==> src/rtl/core_test_controller.sv <==
// Run controller for the RV32I core under test: sequences core reset, snoops tohost stores, enforces a cycle budget.
// Optional store counter enabled by defining CORE_TEST_CTRL_STORE_CNT_EN.
module core_test_controller #(
  parameter int unsigned RST_CYCLES     = 2,
  parameter int unsigned TIMEOUT_CYCLES = 100,
  parameter logic [31:0] TOHOST_ADDR    = 32'h0000_1000,
  parameter int unsigned CNT_W          = 32
) (
  input  logic             i_clk,
  input  logic             i_rstn,
  input  logic             i_start,
  input  logic             i_mem_we,
  input  logic [31:0]      i_mem_addr,
  input  logic [31:0]      i_mem_wdata,
  output logic             o_core_rstn,
  output logic             o_busy,
  output logic             o_done,
  output logic             o_pass,
  output logic             o_fail,
  output logic             o_timeout,
  output logic [30:0]      o_code,
  output logic [CNT_W-1:0] o_cycles,
  output logic [CNT_W-1:0] o_stores
);

  typedef enum logic [1:0] {IDLE, RESET, RUN, DONE} state_t;

  localparam logic [31:0]      RST_LOAD = 32'(RST_CYCLES - 1);
  localparam logic [CNT_W-1:0] TMO_LAST = CNT_W'(TIMEOUT_CYCLES - 1);
  localparam logic [CNT_W-1:0] CNT_ONE  = CNT_W'(1);

  state_t      state, state_nxt;
  logic [31:0] rst_cnt;
  logic        term, is_pass, tmo_hit, restart;

  function automatic logic [CNT_W-1:0] sat_inc(input logic [CNT_W-1:0] v);
    sat_inc = (&v) ? v : v + CNT_ONE;
  endfunction

  assign term    = i_mem_we && (i_mem_addr == TOHOST_ADDR) && i_mem_wdata[0];
  assign is_pass = (i_mem_wdata == 32'h1);
  assign tmo_hit = (TIMEOUT_CYCLES != 0) && (o_cycles == TMO_LAST);
  assign restart = i_start && ((state == IDLE) || (state == DONE));

  always_comb begin
    state_nxt = state;
    case (state)
      IDLE, DONE: if (i_start) state_nxt = RESET;
      RESET:      if (rst_cnt == 32'd0) state_nxt = RUN;
      RUN:        if (term || tmo_hit) state_nxt = DONE;
      default:    state_nxt = IDLE;
    endcase
  end

  // state register and registered status; a terminating store takes priority over timeout
  always_ff @(posedge i_clk or negedge i_rstn) begin
    if (!i_rstn) begin
      state       <= IDLE;
      rst_cnt     <= '0;
      o_core_rstn <= 1'b0;
      o_busy      <= 1'b0;
      o_done      <= 1'b0;
      o_pass      <= 1'b0;
      o_fail      <= 1'b0;
      o_timeout   <= 1'b0;
      o_code      <= '0;
      o_cycles    <= '0;
    end else begin
      state       <= state_nxt;
      o_core_rstn <= (state_nxt == RUN);
      o_busy      <= (state_nxt == RESET) || (state_nxt == RUN);
      o_done      <= (state_nxt == DONE);
      case (state)
        IDLE, DONE: begin
          if (i_start) begin
            rst_cnt   <= RST_LOAD;
            o_pass    <= 1'b0;
            o_fail    <= 1'b0;
            o_timeout <= 1'b0;
            o_code    <= '0;
            o_cycles  <= '0;
          end
        end
        RESET: begin
          if (rst_cnt != 32'd0) rst_cnt <= rst_cnt - 32'd1;
        end
        RUN: begin
          o_cycles <= sat_inc(o_cycles);
          if (term) begin
            if (is_pass) begin
              o_pass <= 1'b1;
            end else begin
              o_fail <= 1'b1;
              o_code <= i_mem_wdata[31:1];
            end
          end else if (tmo_hit) begin
            o_timeout <= 1'b1;
          end
        end
        default: ;
      endcase
    end
  end

`ifdef CORE_TEST_CTRL_STORE_CNT_EN
  always_ff @(posedge i_clk or negedge i_rstn) begin
    if (!i_rstn) begin
      o_stores <= '0;
    end else if (restart) begin
      o_stores <= '0;
    end else if ((state == RUN) && i_mem_we) begin
      o_stores <= sat_inc(o_stores);
    end
  end
`else
  assign o_stores = '0;
`endif

endmodule

==> config.mk <==
export PLATFORM = ihp-sg13g2
export DESIGN_NAME = core_test_controller
export DESIGN_NICKNAME = d
export VERILOG_FILES = /design/src/rtl/core_test_controller.sv
export SDC_FILE = /design/constraint.sdc
export NUM_CORES = 1
export LEC_CHECK = 0
export BUFFER_PORTS_ARGS = -buffer_cell sg13g2_buf_2
export CORE_MARGIN = 22
export CORE_UTILIZATION = 50
export CTS_BUF_LIST = sg13g2_buf_4
export CTS_CLUSTER_DIAMETER = 120
export CTS_CLUSTER_SIZE = 5
export DETAILED_ROUTE_END_ITERATION = 10
export GPL_TIMING_DRIVEN = 0
export PLACE_DENSITY = 0.84
export RECOVER_POWER = 100
export SYNTH_ARGS = -nofsm -noshare
export SYNTH_HDL_FRONTEND = slang
export SYNTH_SLANG_ARGS = --single-unit
==> constraint.sdc <==
create_clock -name i_clk -period 3.5 [get_ports i_clk]
set_input_delay 0.875 -clock i_clk [delete_from_list [all_inputs] [get_ports i_clk]]
set_output_delay 0.875 -clock i_clk [all_outputs]
set_load 0.01 [all_outputs]
==> impl_metrics.py, run 1 <==
metrics = {
    "run_status": {
        "status": "finished, violations left",
        "violations": "fanout limit",
    },
    "synthesis": {
        "syn-cell-area_mm2": 0.0113,
        "synthFlopType": "dfrbpq_1",
        "ys_seq_area_share_pct": 44.5,
        "yosysWarnings": 1,
        "ys_types": 38,
        "synth.avg_cell_area_um2": 15.4,
        "yosys_register_bits": 103,
        "netlist_instances": 738,
    },
    "timing": {
        "clock_skew_ns": 0.00769,
        "setup_ws_ns": 0.873,
        "worst_pin_slew_ns": 0.604,
        "max_freq_ghz": 0.381,
        "fin_crit_ns": 2.63,
        "finalSetupTns_ns": 0,
        "slew_violations": 0,
        "rsz0062_at_grt": "no",
        "setup_viol": 0,
        "slew_headroom_pct": 75.9,
        "drv_fanout": 1,
        "finalHoldViolCount": 0,
        "finalCritPeriodShare_pct": 75.0,
    },
    "final_layout": {
        "layout_common_cells": "206 x buf_1, 103 x dfrbpq_1, 81 x o21ai_1",
        "stdcell_area_mm2": 0.0133,
        "area_delta_synth_final_pct": 17.0,
        "num-nets-final": 1048,
        "antenna_cells": 0,
        "final_cells": 987,
        "layout_commonest_cell": "buf_1",
        "drive_above_1_share_pct": 11.7,
    },
    "drt": {
        "vias_per_cell": 6.25,
        "drt_iter0_markers": 378,
        "drc": 0,
        "totalWireLength_mm": 26.5,
        "postRouteAntennaNets": 0,
        "first_pass_iters": 4,
        "num_vias": 6164,
        "wl_per_cell_um": 26.9,
    },
    "critical_path": {
        "cp.required_ns": 3.67,
        "path_max_fanout": 8,
        "crit_path_frequent_cell": "buf_1",
        "crit_path_cell_trace": "dlygate4sd2_1 -> buf_1 -> nand4_1 -> buf_1 -> nor4_1 -> and4_1 -> buf_1 -> nor2_1 -> buf_8 -> buf_1 -> buf_16 -> buf_1 -> a22oi_1",
        "arrival_ns": 2.79,
        "cp-end-kind": "flip-flop",
        "crit_slowest_cell": "nor4_1",
        "critPathLaunchType": "flip-flop",
        "crit_type": "reg2reg",
        "cp_num_buf_inv": 8,
        "cpPeakStageDelay_ns": 0.47,
        "crit_family": "buffers and inverters",
    },
    "clocking": {
        "htreeDepth": 4,
        "cts_tree": "done",
        "cts_resized": 0,
        "cts.sink_count": 103,
        "cts_setup_buffers": 0,
        "cts_buffers": 17,
        "ctsHoldBuffers": 0,
        "cts_root_buffer": "buf_4",
        "path_clk_slew_ns": 0.06,
        "cts_max_path_buffers": 2,
        "clk_latency_ns": 0.30,
    },
    "die": {
        "core_mm2": 0.0221,
        "die_h_um": 195,
        "rows": 39,
        "dieArea_mm2": 0.0379,
        "initial_utilization_pct": 51.2,
        "die-width_um": 195,
        "tapCellCount": 0,
        "pin_count": 169,
    },
    "global_route": {
        "overflow": 0,
        "grt_max_degree": 17,
        "grt_pass1_vias": 6239,
        "grt_pass1_wl_mm": 41.4,
        "antenna_found_initial": 0,
        "grtUsageTotal_pct": 9.31,
    },
    "run": {
        "drv_cap": 0,
    },
    "power": {
        "power.density_mw_per_mm2": 197,
        "sw_frac_of_total_pct": 19.9,
        "p_seq_share_pct": 70.1,
        "irDropWorstVdd_v": 0.00246,
        "p_clk_share_pct": 17.0,
        "finalPower_mw": 2.61,
        "internal_power_mw": 2.09,
        "combPwrFrac_pct": 12.9,
        "power.switching_mw": 0.519,
        "p_leak_nw": 612,
    },
    "placement": {
        "hpwlAfterDp_mm": 21.4,
        "dp.cells": 961,
        "preCtsSetupSlack_ns": 1.05,
        "placement.io_buffers": 136,
        "gp_congestion": 0.575,
        "dpl_cell_area_mm2": 0.0132,
    },
    "min_path": {
        "hold_class": "reg2reg",
    },
}
final timing paths:
check,startpoint,to,slack (ns),cells after the start
max,o_cycles[0]$_DFFE_PN0P_,o_cycles[22]$_DFFE_PN0P_,0.87,13
min,o_pass$_DFFE_PN0P_,o_pass$_DFFE_PN0P_,0.29,2
max reg2reg,o_cycles[0]$_DFFE_PN0P_,o_cycles[22]$_DFFE_PN0P_,0.87,13
min reg2reg,o_pass$_DFFE_PN0P_,o_pass$_DFFE_PN0P_,0.29,2
max in group asynchronous,i_rstn,o_fail$_DFFE_PN0P_,1.74,5
min in group asynchronous,i_rstn,o_cycles[22]$_DFFE_PN0P_,1.05,2
cells in the mapped netlist (all sizes together) (12+ instances only):
| cell | n | area [um2] |
|---|---|---|
| dfrbpq | 103 | 5050 |
| buf | 99 | 1100 |
| o21ai | 81 | 735 |
| nand2 | 62 | 450 |
| nand3 | 50 | 454 |
| nand4 | 47 | 512 |
| nor4 | 42 | 523 |
| a21oi | 39 | 386 |
| nor2 | 37 | 272 |
| inv | 30 | 163 |
| and2 | 22 | 200 |
| nor3 | 22 | 207 |
| a21o | 17 | 216 |
| a22oi | 15 | 163 |
| nor2b | 14 | 127 |
| mux2 | 12 | 218 |
per-layer routing:
metal / wire [um] / vias up / GRT usage [%] / share of wire, %
Metal2: 13500 / 2813 / 23.1 / 51
Metal5: 0 / - / 0 / 0
Metal4: 1070 / 0 / 0.0581 / 4.0
Metal1: - / 3140 / - / -
Metal3: 12000 / 211 / 14.9 / 45
power groups by stage:
stage / clock network [mW] / logic [mW] / registers [mW]
6_report: 0.445 / 0.338 / 1.83
5_1_grt: 0.497 / 0.379 / 1.84
4_1_cts: 0.453 / 0.340 / 1.83
3_5_place_dp: 0 / 0.339 / 1.85
3_3_place_gp: 0 / 0.323 / 1.85
2_1_floorplan: 0 / 0.227 / 1.84
tightest hold or removal path, delay by kind of cell, from the launching register on:
kind                   cells  cell delay (ns)
DFF                        1             0.18
AOI/OAI and AO/OA          1             0.05
buffers and inverters      1             0.03
sequential cells by signal (all words and copies together) (netlist names):
register / flops
o_busy: 1
o_code: 31
o_core_rstn: 1
o_cycles: 32
o_done: 1
o_fail: 1
o_pass: 1
o_timeout: 1
rst_cnt: 32
state: 2
cells by family (layout without fill, tap and decap cells):
logic type	after synthesis	in the layout	synth area share, %
AND/OR/NAND/NOR	338	338	28.7
AO/OA/AOI/OAI	154	154	13.5
buffers and inverters	129	347	11.2
flip-flops	103	103	44.5
multiplexers	12	12	1.92
other	1	32	0.0640
XOR/XNOR	1	1	0.128
metrics by stage:
stage / hold slack [ns] / util, %
after floorplan: 0.263 / -
after detailed placement: 0.284 / 59.6
after global routing: 0.308 / 59.9
after CTS: 0.299 / 61.0
final: 0.293 / 59.9
after global placement: 0.274 / 57.8
area by class of cell:
| cell class | count | area [um2] |
|---|---|---|
| sequential | 103 | 5050 |
| clock inverter | 9 | 49.0 |
| clock buffer | 17 | 247 |
| tie | 32 | 232 |
| buffer | 99 | 1040 |
| timing repair buffer | 192 | 1510 |
| multi-input combinational | 505 | 4980 |
| inverter | 30 | 163 |
| fill | 1241 | 8880 |
No activity file was read; power rests on OpenSTA's default activity.
==> inputs of run 2 (changes only) <==
- PLACE_DENSITY: 0.84 -> 0.87
- clock period: 3.5 -> 2.4 ns (I/O delays scaled with it)
==> impl_metrics.py, run 2 (synthesis results as in run 1) <==
metrics = {
    "run_status": {
        "status": "finished, violations left",
        "violations": "fanout limit",
    },
    "critical_path": {
        "arrival_ns": 2.35,
        "path_max_fanout": 8,
        "crit_type": "reg2reg",
        "crit_start": "o_cycles[0]$_DFFE_PN0P_",
        "r2r_start": "o_cycles[0]$_DFFE_PN0P_",
        "cp.required_ns": 2.56,
        "critPathLaunchType": "flip-flop",
        "cp-end-kind": "flip-flop",
    },
    "final_layout": {
        "num-nets-final": 1049,
        "layout_common_cells": "207 x buf_1, 103 x dfrbpq_1, 81 x o21ai_1",
        "reg_top3": "o_cycles x32, rst_cnt x32, o_code x31",
        "antenna_cells": 0,
        "area_delta_synth_final_pct": 17.0,
        "nFillCells": 1223,
        "drive_above_1_share_pct": 11.5,
        "layout_commonest_cell": "buf_1",
    },
    "min_path": {
        "hold_class": "reg2reg",
        "hold_path.startpoint": "o_code[15]$_DFFE_PN0P_",
    },
    "global_route": {
        "grt_max_degree": 17,
        "grt_pass1_wl_mm": 41.5,
        "grtUsageTotal_pct": 9.28,
        "overflow": 0,
        "antenna_found_initial": 0,
        "grt_pass1_vias": 6123,
    },
    "drt": {
        "totalWireLength_mm": 26.9,
        "vias_per_cell": 6.37,
        "drt_iter0_markers": 442,
        "drc": 0,
        "wl_per_cell_um": 27.2,
        "postRouteAntennaNets": 0,
        "num_vias": 6291,
        "first_pass_iters": 4,
    },
    "timing": {
        "clock_skew_ns": 0.00818,
        "max_freq_ghz": 0.456,
        "setup_viol": 0,
        "slew_violations": 0,
        "finalSetupTns_ns": 0,
        "rsz0062_at_grt": "no",
        "setup_ws_ns": 0.207,
        "drv_fanout": 1,
        "worst_pin_slew_ns": 0.610,
        "finalCritPeriodShare_pct": 91.4,
        "slew_headroom_pct": 75.7,
        "fin_crit_ns": 2.19,
        "finalHoldViolCount": 0,
    },
    "power": {
        "combPwrFrac_pct": 12.9,
        "power.switching_mw": 0.754,
        "irDropWorstVdd_v": 0.00393,
        "p_clk_share_pct": 16.9,
        "p_seq_share_pct": 70.2,
        "finalPower_mw": 3.81,
        "sw_frac_of_total_pct": 19.8,
        "power.density_mw_per_mm2": 287,
        "p_leak_nw": 616,
        "internal_power_mw": 3.05,
    },
    "die": {
        "pin_count": 169,
        "dieArea_mm2": 0.0379,
        "die_h_um": 195,
        "rows": 39,
        "die-width_um": 195,
        "core_mm2": 0.0221,
        "tapCellCount": 0,
        "initial_utilization_pct": 51.2,
    },
    "placement": {
        "preCtsSetupSlack_ns": 0.244,
        "hpwlAfterDp_mm": 21.7,
        "placement.io_buffers": 136,
        "gp_congestion": 0.568,
    },
    "clocking": {
        "cts_max_path_buffers": 2,
        "cts_resized": 0,
        "htreeDepth": 4,
        "cts_root_buffer": "buf_4",
        "clk_latency_ns": 0.30,
        "cts_buffers": 17,
        "cts.sink_count": 103,
        "ctsHoldBuffers": 0,
        "cts_setup_buffers": 0,
        "cts_tree": "done",
        "path_clk_slew_ns": 0.05,
    },
    "run": {
        "drv_cap": 0,
    },
}
==> run 2: layer usage <==
layer	global-route usage, %	wire length [um]
Metal2	23.7	13500
Metal3	14.5	12000
Metal4	0	1380
Metal5	0	0
==> run 2: final timing paths <==
check,end,slack (ns),depth (start not counted)
max,o_cycles[22]$_DFFE_PN0P_,0.21,13
min in group asynchronous,rst_cnt[23]$_DFFE_PN0P_,0.81,3
min reg2reg,o_code[15]$_DFFE_PN0P_,0.30,2
max reg2reg,o_cycles[22]$_DFFE_PN0P_,0.21,13
min,o_code[15]$_DFFE_PN0P_,0.30,2
max in group asynchronous,o_code[5]$_DFFE_PN0P_,1.02,5
==> run 2: power groups by stage <==
| stage | clock network [mW] | logic (mW) | registers [mW] |
|---|---|---|---|
| CTS | 0.656 | 0.498 | 2.67 |
| global placement | 0 | 0.469 | 2.70 |
| global route | 0.712 | 0.549 | 2.69 |
| floorplan | 0 | 0.331 | 2.69 |
| detailed placement | 0 | 0.492 | 2.71 |
| finish | 0.644 | 0.493 | 2.67 |
==> run 2: final cells by class <==
type                       instances  area (um2)  area share, %
buffer                            99        1040           7.82
clock buffer                      17         247           1.86
clock inverter                     9        49.0          0.369
inverter                          30         163           1.23
multi-input combinational        505        4980           37.5
sequential                       103        5050           38.0
tie                               32         232           1.75
timing repair buffer             193        1520           11.5
==> run 2: critical path, cell delays in order, from the launching register on <==
cell,delay [ns]
dfrbpq_1,0.19
buf_4,0.09
buf_1,0.14
nand4_1,0.13
buf_1,0.15
nor4_2,0.29
and4_1,0.23
buf_8,0.09
nor2_2,0.03
buf_8,0.09
buf_1,0.20
buf_16,0.13
buf_1,0.17
a22oi_1,0.12
==> run 2: stage by stage <==
stage	util, %	hold WS (ns)	instances	instance area (um2)
global route	59.9	0.306	988	13300
CTS	61.0	0.300	988	13500
detailed placement	59.7	0.286	962	13200
global placement	57.8	0.274	905	12800
finish	59.9	0.295	988	13300
floorplan	-	0.263	769	11600
==> inputs of run 3 (changes only) <==
- CORE_UTILIZATION: 50 -> 51
- PLACE_DENSITY: 0.87 -> 0.88
==> impl_metrics.py, run 3 (synthesis results as in run 1) <==
metrics = {
    "clocking": {
        "cts_setup_buffers": 0,
        "cts_resized": 0,
        "htreeDepth": 4,
        "cts.sink_count": 103,
        "cts_tree": "done",
        "cts_root_buffer": "buf_4",
        "cts_max_path_buffers": 2,
        "ctsHoldBuffers": 0,
        "cts_buffers": 17,
        "path_clk_slew_ns": 0.05,
        "clk_latency_ns": 0.31,
    },
    "power": {
        "irDropWorstVdd_v": 0.00824,
        "internal_power_mw": 3.05,
        "finalPower_mw": 3.83,
        "p_seq_share_pct": 69.8,
        "power.switching_mw": 0.780,
        "p_leak_nw": 605,
        "sw_frac_of_total_pct": 20.3,
        "p_clk_share_pct": 17.2,
        "combPwrFrac_pct": 13.0,
        "power.density_mw_per_mm2": 289,
    },
    "min_path": {
        "hold_class": "reg2reg",
    },
    "run_status": {
        "status": "finished, violations left",
        "violations": "fanout limit",
    },
    "final_layout": {
        "antenna_cells": 0,
        "area_delta_synth_final_pct": 16.8,
        "layout_commonest_cell": "buf_1",
        "num-nets-final": 1048,
        "nFillCells": 1204,
        "reg_top3": "o_cycles x32, rst_cnt x32, o_code x31",
        "drive_above_1_share_pct": 11.6,
        "layout_common_cells": "207 x buf_1, 103 x dfrbpq_1, 81 x o21ai_1",
    },
    "global_route": {
        "grt_pass1_vias": 6228,
        "grtUsageTotal_pct": 9.83,
        "grt_pass1_wl_mm": 41.9,
        "antenna_found_initial": 0,
        "grt_max_degree": 17,
        "overflow": 0,
    },
    "drt": {
        "postRouteAntennaNets": 0,
        "drt-metal2-wl_mm": 14.0,
        "drt_iter0_markers": 515,
        "vias_per_cell": 6.34,
        "wl_metal3_mm": 11.9,
        "num_vias": 6261,
        "wl_metal4_mm": 1.32,
        "totalWireLength_mm": 27.3,
        "first_pass_iters": 5,
        "wl_per_cell_um": 27.6,
        "drc": 0,
    },
    "placement": {
        "gp_congestion": 0.553,
        "preCtsSetupSlack_ns": 0.249,
        "placement.io_buffers": 136,
        "hpwlAfterDp_mm": 22.0,
    },
    "timing": {
        "max_freq_ghz": 0.459,
        "finalSetupTns_ns": 0,
        "whs_ns": 0.296,
        "fin_crit_ns": 2.18,
        "worst_pin_slew_ns": 0.621,
        "drv_fanout": 1,
        "setup_viol": 0,
        "finalCritPeriodShare_pct": 90.8,
        "slew_violations": 0,
        "setup_ws_ns": 0.220,
        "rsz0062_at_grt": "no",
        "finalHoldViolCount": 0,
        "clock_skew_ns": 0.0118,
        "slew_headroom_pct": 75.2,
    },
    "critical_path": {
        "crit_type": "reg2reg",
        "critPathLaunchType": "flip-flop",
        "arrival_ns": 2.34,
        "cp-end-kind": "flip-flop",
        "path_max_fanout": 8,
        "cp.required_ns": 2.56,
    },
    "die": {
        "die_h_um": 193,
        "die-width_um": 193,
        "tapCellCount": 0,
        "pin_count": 169,
        "core_mm2": 0.0219,
        "initial_utilization_pct": 51.7,
        "dieArea_mm2": 0.0373,
        "rows": 39,
    },
    "run": {
        "drv_cap": 0,
    },
}
==> run 3: routing by layer <==
layer   vias up  share of wire (%)  track usage [%]
Metal5        -               0.13                0
Metal4        9                4.8                0
Metal3      234                 44             15.0
Metal2     2872                 51             25.6
Metal1     3146                  -                -
==> run 3: final cells by class <==
type | count | area, um2 | share of cell area [%]
Sequential cell | 103 | 5050 | 38.1
Multi-Input combinational cell | 505 | 4980 | 37.6
Timing Repair Buffer | 192 | 1510 | 11.4
Buffer | 99 | 1020 | 7.72
Clock buffer | 17 | 247 | 1.86
Tie cell | 32 | 232 | 1.75
Inverter | 30 | 163 | 1.23
Clock inverter | 9 | 49.0 | 0.370
==> run 3: power by group through the flow <==
stage               sequential [mW]  combinational [mW]  clock [mW]
global route                   2.69               0.557       0.728
CTS                            2.67               0.504       0.664
detailed placement             2.71               0.502           0
finish                         2.67               0.498       0.660
floorplan                      2.69               0.331           0
global placement               2.70               0.469           0
==> run 3: through the flow <==
step,util [%],cell area [um2],cells
2_1_floorplan,-,11600,769
3_3_place_gp,58.4,12800,905
3_5_place_dp,60.2,13200,961
4_1_cts,61.6,13500,987
5_1_grt,60.4,13200,987
6_report,60.4,13200,987
==> run 3: final timing paths <==
path / cells past startpoint / slack, ns / endpoint / startpoint
worst max-delay path: 13 / 0.22 / o_cycles[22]$_DFFE_PN0P_ / o_cycles[0]$_DFFE_PN0P_
worst min-delay path: 2 / 0.30 / o_code[24]$_DFFE_PN0P_ / o_code[24]$_DFFE_PN0P_
worst max register to register: 13 / 0.22 / o_cycles[22]$_DFFE_PN0P_ / o_cycles[0]$_DFFE_PN0P_
worst min register to register: 2 / 0.30 / o_code[24]$_DFFE_PN0P_ / o_code[24]$_DFFE_PN0P_
max in group asynchronous: 5 / 0.93 / o_code[10]$_DFFE_PN0P_ / i_rstn
min in group asynchronous: 2 / 0.76 / o_cycles[20]$_DFFE_PN0P_ / i_rstn
==> run 3: worst max-delay path, cell delays in order, from the launching register on <==
cell      delay (ns)
dfrbpq_1        0.20
buf_4           0.09
buf_1           0.14
nand4_1         0.13
buf_2           0.13
nor4_2          0.29
and4_1          0.24
buf_8           0.09
nor2_2          0.03
buf_8           0.09
buf_1           0.19
buf_16          0.13
buf_1           0.17
a22oi_1         0.12
